[src/rtl/game_pkg.sv]
// Shared types for the 1A2B round controller: FSM states, history entry
// layout and score sizing.
package game_pkg;

    localparam int SCORE_W = 3;
    localparam int DIGITS  = 4;

    typedef enum logic [2:0] {
        IDLE,
        CLEAR,
        GEN,
        WAIT_GUESS,
        LATCH,
        SCORE,
        WIN,
        LOSE
    } state_t;

    typedef struct packed {
        logic [SCORE_W-1:0] a;
        logic [SCORE_W-1:0] b;
    } hist_entry_t;

    // A or B can never exceed the number of digits in a guess
    function automatic logic [SCORE_W-1:0] clamp_score(
        input logic [SCORE_W-1:0] s
    );
        return (s > SCORE_W'(DIGITS)) ? SCORE_W'(DIGITS) : s;
    endfunction

endpackage

[src/rtl/round_history.sv]
// Circular store of scored guesses; read index 0 is the newest entry,
// and unwritten slots read back as zero.
module round_history
    import game_pkg::*;
#(
    parameter int HIST_DEPTH = 8,
    parameter int AW         = $clog2(HIST_DEPTH)
) (
    input  logic          clk,
    input  logic          reset,
    input  logic          clr,
    input  logic          wr_en,
    input  hist_entry_t   wr_data,
    input  logic [AW-1:0] rd_idx,
    output hist_entry_t   rd_data,
    output logic          rd_valid
);

    hist_entry_t   mem [HIST_DEPTH];
    logic [AW-1:0] wr_ptr;
    logic [AW:0]   count;
    logic [AW-1:0] rd_addr;

    always_ff @(posedge clk or posedge reset) begin
        if (reset) begin
            wr_ptr <= '0;
            count  <= '0;
            for (int i = 0; i < HIST_DEPTH; i++) begin
                mem[i] <= '0;
            end
        end else if (clr) begin
            wr_ptr <= '0;
            count  <= '0;
        end else if (wr_en) begin
            mem[wr_ptr] <= wr_data;
            wr_ptr      <= wr_ptr + 1'b1;
            if (count != (AW+1)'(HIST_DEPTH)) begin
                count <= count + 1'b1;
            end
        end
    end

    // Pointer arithmetic wraps because the depth is a power of two
    assign rd_addr  = wr_ptr - AW'(1) - rd_idx;
    assign rd_valid = ({1'b0, rd_idx} < count);
    assign rd_data  = rd_valid ? mem[rd_addr] : '0;

endmodule

[src/rtl/game_round_ctrl.sv]
// 1A2B round controller: sequences dp secret generation and guess scoring,
// tracks attempts and win/lose, and keeps a history of past scores.
module game_round_ctrl
    import game_pkg::*;
#(
    parameter int MAX_TRIES  = 10,
    parameter int HIST_DEPTH = 8
) (
    input  logic                          clk,
    input  logic                          reset,
    input  logic                          start,
    input  logic                          submit,
    input  logic                          dp_valid,
    input  logic                          dp_input_error,
    input  logic                          dp_same,
    input  logic [SCORE_W-1:0]            a_num,
    input  logic [SCORE_W-1:0]            b_num,
    output logic                          dp_clear,
    output logic                          save_test,
    output logic                          guess_latch,
    output logic                          busy,
    output logic                          win,
    output logic                          lose,
    output logic                          err_pulse,
    output logic [3:0]                    attempts,
    output logic [SCORE_W-1:0]            last_a,
    output logic [SCORE_W-1:0]            last_b,
    input  logic [$clog2(HIST_DEPTH)-1:0] hist_rd_idx,
    output logic [2*SCORE_W-1:0]          hist_rd_data,
    output logic                          hist_rd_valid
);

    state_t      state;
    state_t      nxt;
    logic        abort;
    logic        last_try;
    logic        hist_wr;
    hist_entry_t entry;
    hist_entry_t rd_entry;

    assign abort    = start && (state != CLEAR);
    assign last_try = (attempts + 4'd1) == 4'(MAX_TRIES);
    assign hist_wr  = (state == SCORE) && !abort;
    assign entry    = '{a: clamp_score(a_num), b: clamp_score(b_num)};

    always_comb begin
        nxt = state;
        if (abort) begin
            nxt = CLEAR;
        end else begin
            unique case (state)
                IDLE:       nxt = IDLE;
                CLEAR:      nxt = GEN;
                GEN:        nxt = dp_valid ? WAIT_GUESS : GEN;
                WAIT_GUESS: nxt = (submit && !dp_input_error)
                                  ? LATCH : WAIT_GUESS;
                LATCH:      nxt = SCORE;
                SCORE: begin
                    if (dp_same)       nxt = WIN;
                    else if (last_try) nxt = LOSE;
                    else               nxt = WAIT_GUESS;
                end
                WIN:        nxt = WIN;
                LOSE:       nxt = LOSE;
                default:    nxt = IDLE;
            endcase
        end
    end

    // Outputs are registered from the next state so they align with it
    always_ff @(posedge clk or posedge reset) begin
        if (reset) begin
            state       <= IDLE;
            dp_clear    <= 1'b0;
            save_test   <= 1'b0;
            guess_latch <= 1'b0;
            busy        <= 1'b0;
            win         <= 1'b0;
            lose        <= 1'b0;
            err_pulse   <= 1'b0;
            attempts    <= '0;
            last_a      <= '0;
            last_b      <= '0;
        end else begin
            state       <= nxt;
            dp_clear    <= (nxt == CLEAR);
            save_test   <= (nxt == GEN);
            guess_latch <= (nxt == LATCH);
            win         <= (nxt == WIN);
            lose        <= (nxt == LOSE);
            busy        <= !(nxt inside {IDLE, WIN, LOSE});
            err_pulse   <= !abort && (state == WAIT_GUESS)
                           && submit && dp_input_error;
            if (abort) begin
                attempts <= '0;
                last_a   <= '0;
                last_b   <= '0;
            end else if (state == SCORE) begin
                attempts <= attempts + 4'd1;
                last_a   <= entry.a;
                last_b   <= entry.b;
            end
        end
    end

    round_history #(
        .HIST_DEPTH (HIST_DEPTH)
    ) u_hist (
        .clk      (clk),
        .reset    (reset),
        .clr      (abort),
        .wr_en    (hist_wr),
        .wr_data  (entry),
        .rd_idx   (hist_rd_idx),
        .rd_data  (rd_entry),
        .rd_valid (hist_rd_valid)
    );

    assign hist_rd_data = rd_entry;

endmodule

[config.mk]
export PLATFORM = ihp-sg13g2
export DESIGN_NAME = game_round_ctrl
export DESIGN_NICKNAME = d
export VERILOG_FILES = /design/src/rtl/game_pkg.sv /design/src/rtl/round_history.sv /design/src/rtl/game_round_ctrl.sv
export SDC_FILE = /design/constraint.sdc
export NUM_CORES = 1
export LEC_CHECK = 0
export BUFFER_PORTS_ARGS = -buffer_cell sg13g2_buf_2
export CAP_MARGIN = 10
export CORE_MARGIN = 25
export CORE_UTILIZATION = 50
export DETAILED_ROUTE_END_ITERATION = 8
export PLACE_DENSITY_LB_ADDON = 0.05
export SYNTH_ARGS = -nofsm -noshare
export SYNTH_HDL_FRONTEND = slang
export SYNTH_SLANG_ARGS = --single-unit
[constraint.sdc]
create_clock -name clk -period 3.45 [get_ports clk]
set_input_delay 0 -clock clk [delete_from_list [all_inputs] [get_ports clk]]
set_output_delay 0 -clock clk [all_outputs]
set_load 0.02 [all_outputs]
# After elaboration in Yosys (flattened, before gate mapping)
# Cells that the tools add are included.
# totals
regBits	75
input_bits	16
out_inout_bits	24
# op_classes
addsub	5
n_lt_le_gt_ge	6
eq_ne	15
muxes	26
n_bitwise	3
n_reduce_logical	18
# op_table
op	n
48-bit bitwise mux	1
3-bit 2-to-1 mux	12
6-bit 2-to-1 mux	4
3-bit case mux with 8 select lines	1
3-bit == test (second input constant)	7
4-bit 2-to-1 mux	5
6-bit binary-select mux with 3-bit select	1
6-bit demux with 3-bit select	1
3-bit by 2-bit == test with 1-bit output (second input constant)	3
4-bit by 1-bit adder with 4-bit output (second input constant)	2
4-bit greater-or-equal comparator (second input constant)	2
3-bit inverter with 4-bit output	2
1-bit logical AND	7
3-bit by 1-bit == test with 1-bit output (second input constant)	2
3-bit > comparator (second input constant)	2
3-bit zero test	2
2-bit nonzero test	3
4-bit == test (second input constant)	1
3-bit by 4-bit less-than comparator with 1-bit output	1
4-bit by 1-bit less-than comparator with 1-bit output (second input constant)	1
4-bit != test (second input constant)	1
2-bit AND reduction	2
3-bit by 1-bit adder with 3-bit output (second input constant)	1
1-bit zero test	3
other kinds (6)	6

# Depth between registers and ports, before layout
# Gate-level depths: netlist (run 1).
# depth
ltp_word	9
depth_mapped	8
depth_no_buf	5

# Hierarchy
# Synthesis (run 1) repeated with hierarchy kept, for this count alone.
# hier_totals
hier_cells	371
area_unflattened_um2	6819.8
# modules_own_cells
module	instances	cells_each	area_each_um2
round_history	1	276	5099.8
game_round_ctrl	1	95	1719.9

# Least setup slack after synthesis (run 1)
# Ideal clock, no wire load.
# synth_path
path_type	register to register
from	register state[2]
to	register u_hist.mem[22] in the netlist's numbering
setup_time_ns	0.122
arrival_time_ns	1.049
slack_ns	2.279
stages_incl_launch_ff	5
period_less_slack_ns	1.171
path_cell_list	dfrbpq_1 -> nand3b_1 -> nand2b_2 -> nor4_2 -> mux2_1
# synth_via
elab_chain_cells	5
word_cells_on_any_way	7
# synth_lines
element	line_no	rtl
start, declared	game_round_ctrl.sv:33	state_t state;
start signal, assigned	game_round_ctrl.sv:85	state <= nxt;
3-bit by 1-bit != test with 1-bit output	game_round_ctrl.sv:41	assign abort = start && (state != CLEAR);
1-bit logical AND	game_round_ctrl.sv:41	
1-bit zero test	game_round_ctrl.sv:43	assign hist_wr = (state == SCORE) && !abort;
1-bit logical AND	game_round_ctrl.sv:43	
2-bit AND reduction (no line) *	n/a	
end signal, assigned by index	round_history.sv:35	mem[wr_ptr] <= wr_data;
end, declared	round_history.sv:19	hist_entry_t mem [HIST_DEPTH];
# Every way passes the cells marked *; elsewhere a longest branch is shown, timed or not.
# A chain may end at the register's enable or synchronous reset.

# Worst setup path after layout (run 1)
# layout_path
from	register u_hist.wr_ptr[1]
to	output hist_rd_data[5]
# layout_via
elab_chain_cells	7
# layout_lines
element	line_no	rtl
start, declared	round_history.sv:20	logic [AW-1:0] wr_ptr;
start signal, assigned	round_history.sv:36	wr_ptr <= wr_ptr + 1'b1;
3-bit by 1-bit subtractor with 3-bit output	round_history.sv:44	assign rd_addr = wr_ptr - AW'(1) - rd_idx;
3-bit subtractor	round_history.sv:44	
3-bit inverter with 4-bit output (not written as such)	round_history.sv:46	assign rd_data = rd_valid ? mem[rd_addr] : '0;
6-bit binary-select mux with 3-bit select	round_history.sv:46	
6-bit 2-to-1 mux (not written as such) (2 in a row)	round_history.sv:46	
6-bit 2-to-1 mux	round_history.sv:46	
end, declared	game_round_ctrl.sv:29	output logic [2*SCORE_W-1:0] hist_rd_data,
# Every way passes these cells. The select of a mux whose other input is x is not followed.

==> impl_metrics.tcl, run 1 <==
set metrics [dict create \
    outcome "finished, violations left" \
    violations "max-fanout violations" \
    fp.dieW_um 166 \
    yosysTopAreaCell "dfrbpq_1" \
    ant_nets 0 \
    crit_type "flop to output port" \
    cp-end-kind "output port" \
    syn_to_final_growth_pct 14.2 \
    layout.nets 448 \
    vias 2629 \
    tns_ps 0 \
    p_leak_uw 0.380 \
    fp-row-count 30 \
    slew_headroom 0.818 \
    die_h_um 166 \
    drive_gt1_frac 0.145 \
    maxCapViolations 0 \
    post-cts-setup-buffers 0 \
    cts_tree "built" \
    nFillCells 686 \
    cts_resized 0 \
    cts_made_buffers 17 \
    dp_cells 403 \
    fin_util 0.590 \
    synth_comb_area_leader "multiplexers" \
    ys_warn_count 1 \
    clkTransAtPathRegs_ps 30 \
    ys_ff_latch 75 \
    hp-class "input port to flop" \
    gp_congestion 0.476 \
    max-vdd-ir-drop_uv 6210 \
    metal4_length_um 115 \
    ys_types 29 \
    grt_pass1_wl_um 18300 \
    drtPass1Iterations 4 \
    fin_skew_ps 6.27 \
    rsz0062_at_grt "false" \
    syn_inst 354 \
    worst-path-max-fanout 8 \
    finalCritPeriodShare 0.581 \
    final_area_um2 7740 \
    tightestPinTransition_ps 457 \
    grt_pass1_vias 2839 \
    synth_compound_area_frac 0.0671 \
    hold_buffers 10 \
    grt_max_degree 17 \
    n_tap_cell 0 \
    synthTopCellsByArea "dfrbpq_1, mux2_1, inv_1" \
    drc 0 \
    p_per_area_nw_per_um2 285 \
    start_kind "flop" \
    core-area_um2 13100 \
    synth_top_area_frac 0.542 \
    diodes 0 \
    fin_cells 435 \
    initial_core_util 0.517 \
    fin_crit_ps 2010 \
    synth-simple-area-share 0.128 \
    metal3_length_um 5510 \
    clk_latency_ps 340 \
    clock_path_buffers 2 \
    r2r_cells 5 \
    clock-sinks 75 \
    cts-root-buf "buf_4" \
    synth_xor_area_frac 0.0128 \
    p_total_uw 2210 \
    grt_usage 0.0574 \
    h-tree-depth 4 \
    yosysSeqAreaShare 0.542 \
    portBuffers 39 \
    wl_metal2_um 5730 \
    avgSynthCellArea_um2 19.2 \
    dpl.hpwl_um 8680 \
    syn_area_um2 6780 \
    wl_um 11400 \
    viasPerCell 6.04 \
    gr-total-overflow 0 \
    maxSlewViolCount 0 \
    dieArea_um2 27700 \
    cp.required_ps 3450 \
    dpl_cell_area_um2 7160 \
    fanout_violations 1 \
    arrival_ps 2010 \
    finalSetupViolations 0 \
    clock.fmax_ghz 0.499 \
    hold_path_depth 4 \
    dr.first_iter.drc_count 131 \
    synthMuxAreaShare 0.182 \
    synth.net_count 370 \
    final-hold-violation-count 0 \
    wire_per_inst_um 26.1 \
    io_pins 40 \
    grt_antenna_before_repair 0 \
]
kinds of logic after synthesis:
logic type / after synthesis
buffers and inverters: 70
XOR/XNOR: 6
flip-flops: 75
multiplexers: 68
AND/OR/NAND/NOR: 90
AO/OA/AOI/OAI: 45
routing by layer:
metal	global-route usage	share of wire
Metal5	0	0
Metal4	0	0.010
Metal3	0.0993	0.49
Metal2	0.134	0.50
state kept, by name, summed over array words and instances (netlist names), 3 cells and up:
register,count
last_b,3
attempts,4
last_a,3
state,3
u_hist.wr_ptr,3
u_hist.mem,48
u_hist.count,4
cell usage after synthesis:
| cell | number |
|---|---|
| mux2_1 | 68 |
| or2_1 | 4 |
| a21o_1 | 2 |
| nor2_1 | 22 |
| nor2_2 | 4 |
| a21oi_1 | 11 |
| nor4_2 | 2 |
| nand2b_2 | 1 |
| dfrbpq_1 | 75 |
| nand4_1 | 3 |
| nor2b_1 | 9 |
| buf_1 | 5 |
| buf_8 | 1 |
| a22oi_1 | 19 |
| a221oi_1 | 1 |
| nand3b_1 | 3 |
| nor3_1 | 4 |
| inv_1 | 53 |
| or3_1 | 6 |
| nand3_1 | 6 |
| xor2_1 | 4 |
| buf_4 | 2 |
| buf_2 | 9 |
| and4_1 | 7 |
| and2_1 | 1 |
| nand2_1 | 11 |
| nand2b_1 | 7 |
| o21ai_1 | 12 |
| xnor2_1 | 2 |
stage by stage:
stage	worst slack, ps	hold slack (ps)
after floorplan	1940	94.6
after global placement	1790	175
after detailed placement	1760	179
after CTS	1400	13.1
after global routing	1270	37.9
final	1440	31.9
final timing paths:
check	end	from	slack, ps
worst max-delay path	hist_rd_data[5]	u_hist.wr_ptr[1]$_DFFE_PP0P_	1440
worst min-delay path	save_test$_DFF_PP0_	dp_same	30
worst max register to register	u_hist.mem[6]$_DFFE_PP0P_	state[0]$_DFF_PP0_	2000
worst min register to register	last_b[2]$_DFFE_PP0P_	last_b[2]$_DFFE_PP0P_	300
max in group asynchronous	u_hist.mem[46]$_DFFE_PP0P_	reset	2160
min in group asynchronous	last_b[0]$_DFFE_PP0P_	reset	340
critical path, cell delays in order (launching register included):
cell and delay [ps]:
dfrbpq_1 240, xor2_1 400, buf_1 310, mux2_1 230, a22oi_1 90, mux2_1 130, and4_1 170, buf_2 110
power breakdown:
| group | internal (µW) | switching, µW |
|---|---|---|
| Clock | 354 | 231 |
| Sequential | 1300 | 41.2 |
| Combinational | 126 | 154 |
| Total | 1780 | 427 |
placed cells by master, fill, tap and decap left out, types with 6 or more instances in the layout:
cell type	count
inv_1	58
nor2_1	22
dlygate4sd3_1	10
dfrbpq_1	75
nand2_1	11
nand3_1	6
buf_1	27
nand2b_1	7
and4_1	7
buf_8	16
or3_1	6
buf_2	39
nor2b_1	9
a21oi_1	11
a22oi_1	19
o21ai_1	12
mux2_1	68
final cells by class:
class | count | area [µm²] | share of cell area
Sequential cell | 75 | 3670 | 0.475
Clock buffer | 17 | 392 | 0.0506
Timing Repair Buffer | 76 | 713 | 0.0921
Clock inverter | 5 | 27.2 | 0.00352
Inverter | 53 | 288 | 0.0373
Multi-Input combinational cell | 209 | 2650 | 0.342
Power figures use the tool's default switching activity.
==> inputs of run 2 (changes only) <==
- ABC_AREA: not set -> 1
- clock period: 3.45 -> 1.9 ns (I/O delays scaled with it)
==> run 2 against run 1 <==
Effect of this change:
- the run still ends with max-fanout violations unresolved
- global-route usage grew 0.93 points
- final area is 2.5% higher
- utilization up 1.5 points
- register-to-register slack got worse by 1500 ps
- critical path depth rose by 6
- cell count is 25% higher
- sequential cell count did not move
- clock power increased by 83%
- die area increased by 0.15%
- sequential share of layout area decreased by 1.1 points
- first-iteration DRC count is 30% higher
- non-clock buffer count increased by 17
- largest cell class unchanged
==> impl_metrics.tcl, run 2 <==
set metrics [dict create \
    outcome "finished, violations left" \
    violations "max-fanout violations" \
    wl_metal2_um 7220 \
    viasPerCell 5.86 \
    worst-path-max-fanout 8 \
    preCtsSetupSlack_ps 357 \
    grt_antenna_before_repair 0 \
    largest_reg_flops 48 \
    final-hold-violation-count 0 \
    maxCapViolations 0 \
    dpl.hpwl_um 9900 \
    max-vdd-ir-drop_uv 9850 \
    avgSynthCellArea_um2 15.3 \
    final_cell_mix "nand2_1, dfrbpq_1, o21ai_1, inv_1, nand3_1" \
    portBuffers 39 \
    post-synth-top-count-cell "nand2_1" \
    finalCritPeriodShare 0.915 \
    syn_area_um2 6790 \
    fanout_violations 1 \
    start_kind "flop" \
    drtPass1Iterations 4 \
    metal4_length_um 212 \
    r2r_start "state[0]$_DFF_PP0_" \
    syn_to_final_growth_pct 16.7 \
    fp-row-count 30 \
    yosysTopAreaCell "dfrbpq_1" \
    layout_commonest_cell "nand2_1" \
    syn_inst 445 \
    maxSlewViolCount 0 \
    cp_cell_sequence "inv_4 -> nor2_1 -> inv_1 -> o21ai_1 -> nand2_2 -> nand2_2 -> buf_2 -> buf_2 -> nand2b_1 -> nand3_1 -> nand3_1 -> nor2b_1 -> buf_2" \
    gp_congestion 0.493 \
    ys_ff_latch 75 \
    tns_ps 0 \
    ys.flop_type "dfrbpq_1" \
    drive_gt1_frac 0.157 \
    synthTopCellsByArea "dfrbpq_1, nand2_1, o21ai_1" \
    diodes 0 \
    clock.fmax_ghz 0.575 \
    core-area_um2 13100 \
    synth_commonest_cells "nand2_1, dfrbpq_1, o21ai_1, nand3_1, inv_1" \
    hp-class "input port to flop" \
    dieArea_um2 27700 \
    hold_path_depth 3 \
    fin_skew_ps 8.11 \
    dr.first_iter.drc_count 170 \
    yosysSeqAreaShare 0.541 \
    grt_pass1_vias 3175 \
    io_pins 40 \
    top_layer "Metal4" \
    p_per_area_nw_per_um2 508 \
    clock_path_buffers 2 \
    fp.dieW_um 167 \
    cts-root-buf "buf_4" \
    wl_um 13400 \
    ys_warn_count 1 \
    r2r_cells 11 \
    crit_path_frequent_cell "buf_2" \
    critPathMaxStageDelay_ps 240 \
    cts_tree "built" \
    p_leak_uw 0.366 \
    worstReg2RegEnd "u_hist.mem[25]$_DFFE_PP0P_" \
    drc 0 \
    cp-end-kind "output port" \
    cp.required_ps 1900 \
    n_tap_cell 0 \
    metal3_length_um 5950 \
    setup_slack_ps 161 \
    layout.nets 556 \
    vias 3183 \
    dpl_cell_area_um2 7230 \
    largest_register "u_hist.mem" \
    die_h_um 167 \
    finalSetupViolations 0 \
    reg_top3 "u_hist.mem x48, attempts x4, u_hist.count x4" \
    synth.net_count 461 \
    clkTransAtPathRegs_ps 30 \
    wire_per_inst_um 24.6 \
    h-tree-depth 4 \
    clk_latency_ps 330 \
    final_area_um2 7930 \
    initial_core_util 0.518 \
    ant_nets 0 \
    synth_top_area_frac 0.541 \
    hold_path_end "state[0]$_DFF_PP0_" \
    grt_usage 0.0666 \
    crit_type "flop to output port" \
    cts_made_buffers 17 \
    clock-sinks 75 \
    r2r_slack_ps 490 \
    rsz0062_at_grt "false" \
    hold_start "dp_valid" \
    grt_max_degree 17 \
    gr-total-overflow 0 \
    cp_num_buf_inv 5 \
    grt_pass1_wl_um 21100 \
    arrival_ps 1740 \
    fin_crit_ps 1740 \
    cp_top_family "simple AND/OR/NAND/NOR gates" \
    slew_headroom 0.865 \
    tightestPinTransition_ps 339 \
    cp_slowest_cell "dfrbpq_2" \
    ys_types 29 \
]
## run 2: changes by cell type after synthesis, moves of 6 or more
cell and delta:
a22oi_1 -17, and4_1 -7, inv_1 -6, mux2_1 -68, nand2_1 +83, nand2b_1 +14, nand2b_2 +9, nand3_1 +42
o21ai_1 +51, or3_1 -6
## run 2: cell families (layout without fill, tap and decap cells)
family	count (synthesis)	in the layout	share of synthesized area
buffers and inverters	69	167	0.0700
xor gates and xnor gates	4	4	0.00854
AOI/OAI and AO/OA	74	74	0.101
DFF	75	75	0.541
and+or+nand+nor	223	223	0.280
## run 2: worst reg2reg max path, stage delays in order (launching register included)
cell and delay (ps):
dfrbpq_1 200, inv_2 50, nor2_2 70, inv_2 50
nor2_2 50, inv_1 60, nor2_2 70, inv_2 70
nor2_2 120, nand3_1 240, buf_1 180, o21ai_1 100
## run 2: metal layers
| metal | GRT usage | vias up |
|---|---|---|
| Metal1 | - | 1690 |
| Metal2 | 0.164 | 1464 |
| Metal3 | 0.108 | 29 |
| Metal4 | 0.000637 | 0 |
| Metal5 | 0 | - |
## run 2: layout make-up
cell class / instances / area [µm²]
multi-input cells: 301 / 2650
clock buffers: 17 / 392
clock inverters: 5 / 27.2
flip-flops and latches: 75 / 3680
repair buffers: 93 / 896
inverters: 52 / 296
fillers: 703 / 5190
## run 2: stage by stage
stage | total power (µW) | std cells | hold WS, ps | utilization
after floorplan | 2800 | 445 | 103 | -
after global placement | 2950 | 503 | 185 | 0.551
after detailed placement | 2970 | 503 | 196 | 0.551
after CTS | 4050 | 541 | 32.9 | 0.603
after global routing | 4200 | 543 | 32.5 | 0.605
final | 4030 | 543 | 59.0 | 0.605
## run 2: timing repair
item,in CTS,in global routing
hold buffers,16,0
gates resized for setup,1,2
endpoints found under the setup margin,1,6
pin swaps,0,2
setup buffers,0,2
hold endpoints to repair,18,0
## run 2: where the power goes
part	switching, µW	internal [µW]	total (µW)
Combinational	340	230	570
Sequential	55.4	2340	2400
Clock	425	641	1070
## run 2: worst max path at each step
stage                            startpoint                       to  slack [ps]  cells after the start
6_report       u_hist.wr_ptr[1]$_DFFE_PP0P_          hist_rd_data[2]         160                     13
5_1_grt        u_hist.wr_ptr[2]$_DFFE_PP0P_          hist_rd_data[2]           2                     11
4_1_cts        u_hist.wr_ptr[1]$_DFFE_PP0P_          hist_rd_data[5]          60                     13
3_5_place_dp   u_hist.wr_ptr[1]$_DFFE_PP0P_          hist_rd_data[5]         360                     13
3_3_place_gp   u_hist.wr_ptr[1]$_DFFE_PP0P_          hist_rd_data[2]         390                     13
2_1_floorplan                         reset  attempts[0]$_DFFE_PP0P_         390                      1
==> inputs of run 3 (changes only) <==
==> constraint.sdc (replaced) <==
create_clock -name clk -period 1.9 [get_ports clk]
set_input_delay 0.095 -clock clk [delete_from_list [all_inputs] [get_ports clk]]
set_output_delay 0.095 -clock clk [all_outputs]
set_load 0.02 [all_outputs]
==> run 3 against run 2 <==
Effect of this change:
- the run still ends with max-fanout violations unresolved
- clock skew up 1.5 ps
- critical path type unchanged
- power barely moved
- register-to-register slack lost 60 ps
- die area stayed put
- combinational power decreased by 1%
- wire length grew 0.19%
- via count grew 1.9%
- critical endpoint is now hist_rd_data[4]
- cell count decreased by 0.92%
- critical path depth fell by 3
- first-iteration DRC count rose by 8.2%
- sequential power about the same
- sequential cell count is the same
==> impl_metrics.tcl, run 3 (same netlist as run 2, synthesis figures left out) <==
set metrics [dict create \
    metal3_length_um 6090 \
    grt_max_degree 17 \
    finalSetupViolations 0 \
    drive_gt1_frac 0.162 \
    violations "max-fanout violations" \
    arrival_ps 1640 \
    drtPass1Iterations 4 \
    vias 3245 \
    start_kind "flop" \
    fin_crit_ps 1740 \
    viasPerCell 6.03 \
    hold_path_end "last_a[0]$_DFFE_PP0P_" \
    r2r_start "state[0]$_DFF_PP0_" \
    maxSlewViolCount 0 \
    hp-class "input port to flop" \
    p_leak_uw 0.370 \
    worstReg2RegEnd "u_hist.mem[29]$_DFFE_PP0P_" \
    dr.first_iter.drc_count 184 \
    slew_headroom 0.860 \
    nFillCells 723 \
    grt_pass1_vias 3260 \
    dp_cells 501 \
    cp.required_ps 1800 \
    outcome "finished, violations left" \
    r2r_cells 11 \
    fin_hold_ws_ps 18.0 \
    fanout_violations 1 \
    diodes 0 \
    fp-row-count 30 \
    wire_per_inst_um 24.9 \
    dpl.hpwl_um 9900 \
    cts_made_buffers 17 \
    dieArea_um2 27700 \
    fp.dieW_um 167 \
    cts-root-buf "buf_4" \
    wl_um 13400 \
    dpl_cell_area_um2 7220 \
    final_cell_mix "nand2_1, dfrbpq_1, o21ai_1, inv_1, nand3_1" \
    finalCritPeriodShare 0.916 \
    largest_register "u_hist.mem" \
    clock.fmax_ghz 0.575 \
    fin_skew_ps 9.63 \
    largest_reg_flops 48 \
    clock-sinks 75 \
    tightestPinTransition_ps 352 \
    worst-path-max-fanout 8 \
    fin_util 0.597 \
    cts_tree "built" \
    maxCapViolations 0 \
    initial_core_util 0.518 \
    portBuffers 39 \
    h-tree-depth 4 \
    gp_congestion 0.483 \
    tns_ps 0 \
    clk_latency_ps 340 \
    layout_commonest_cell "nand2_1" \
    cp-end-kind "output port" \
    grt_pass1_wl_um 21300 \
    fin_cells 538 \
    r2r_slack_ps 430 \
    p_per_area_nw_per_um2 515 \
    drc 0 \
    layout.nets 551 \
    syn_to_final_growth_pct 15.3 \
    grt_antenna_before_repair 0 \
    hold_start "a_num[0]" \
    die_h_um 167 \
    grt_usage 0.0671 \
    hold_path_depth 3 \
    final-hold-violation-count 0 \
    max-vdd-ir-drop_uv 8640 \
    n_tap_cell 0 \
    gr-total-overflow 0 \
    metal4_length_um 341 \
    crit_type "flop to output port" \
    clock_path_buffers 2 \
    reg_top3 "u_hist.mem x48, attempts x4, u_hist.count x4" \
    wl_metal2_um 6980 \
    ant_nets 0 \
    final_area_um2 7840 \
    core-area_um2 13100 \
    clkTransAtPathRegs_ps 30 \
    io_pins 40 \
]
-- run 3: stage by stage --
| step | worst slack (ps) | power [µW] |
|---|---|---|
| after floorplan | 293 | 2800 |
| after global placement | 401 | 2960 |
| after detailed placement | 342 | 2970 |
| after CTS | 31.4 | 4050 |
| after global routing | -4.37 | 4200 |
| final | 160 | 4040 |
-- run 3: layout make-up --
| class | instances | area (µm²) | area share |
|---|---|---|---|
| Inverter | 52 | 296 | 0.0377 |
| Multi-Input combinational cell | 301 | 2650 | 0.338 |
| Sequential cell | 75 | 3680 | 0.469 |
| Clock buffer | 17 | 392 | 0.0500 |
| Clock inverter | 5 | 27.2 | 0.00347 |
| Timing Repair Buffer | 88 | 798 | 0.102 |
-- run 3: power by group --
| part | internal, µW | total [µW] | switching [µW] |
|---|---|---|---|
| Combinational | 223 | 564 | 341 |
| Clock | 642 | 1070 | 425 |
| Sequential | 2340 | 2410 | 63.8 |
-- run 3: worst max-delay path by stage --
| stage | from | end | slack (ps) | cells past startpoint |
|---|---|---|---|---|
| 3_3_place_gp | u_hist.wr_ptr[1]$_DFFE_PP0P_ | hist_rd_data[0] | 400 | 13 |
| 3_5_place_dp | u_hist.wr_ptr[1]$_DFFE_PP0P_ | hist_rd_data[4] | 340 | 13 |
| 5_1_grt | u_hist.wr_ptr[2]$_DFFE_PP0P_ | hist_rd_data[4] | -4 | 11 |
| 6_report | u_hist.wr_ptr[0]$_DFFE_PP0P_ | hist_rd_data[4] | 160 | 10 |
| 2_1_floorplan | reset | attempts[0]$_DFFE_PP0P_ | 290 | 1 |
| 4_1_cts | u_hist.wr_ptr[0]$_DFFE_PP0P_ | hist_rd_data[4] | 30 | 10 |
-- run 3: per-layer routing --
layer   global-route usage  part of all wire
Metal3               0.108              0.45
Metal4             0.00143             0.025
Metal2               0.165              0.52
Metal5                   0                 0
-- run 3: worst max-delay path, cell delays in order (launching register included) --
cell      delay [ps]
dfrbpq_2         210
inv_1             70
nor2_1           100
a21oi_2          100
xnor2_1          220
buf_2            220
nand2b_2          60
nand3_1           50
nand3_1           90
nor2b_1           90
buf_2            100
-- run 3: repair_timing --
action | CTS | global route
endpoints found under the hold margin | 9 | 0
pin swaps | 0 | 3
resized for setup | 1 | 5
cloned | 0 | 0
setup endpoints to repair | 4 | 6
hold buffers | 9 | 0
setup buffers | 0 | 6
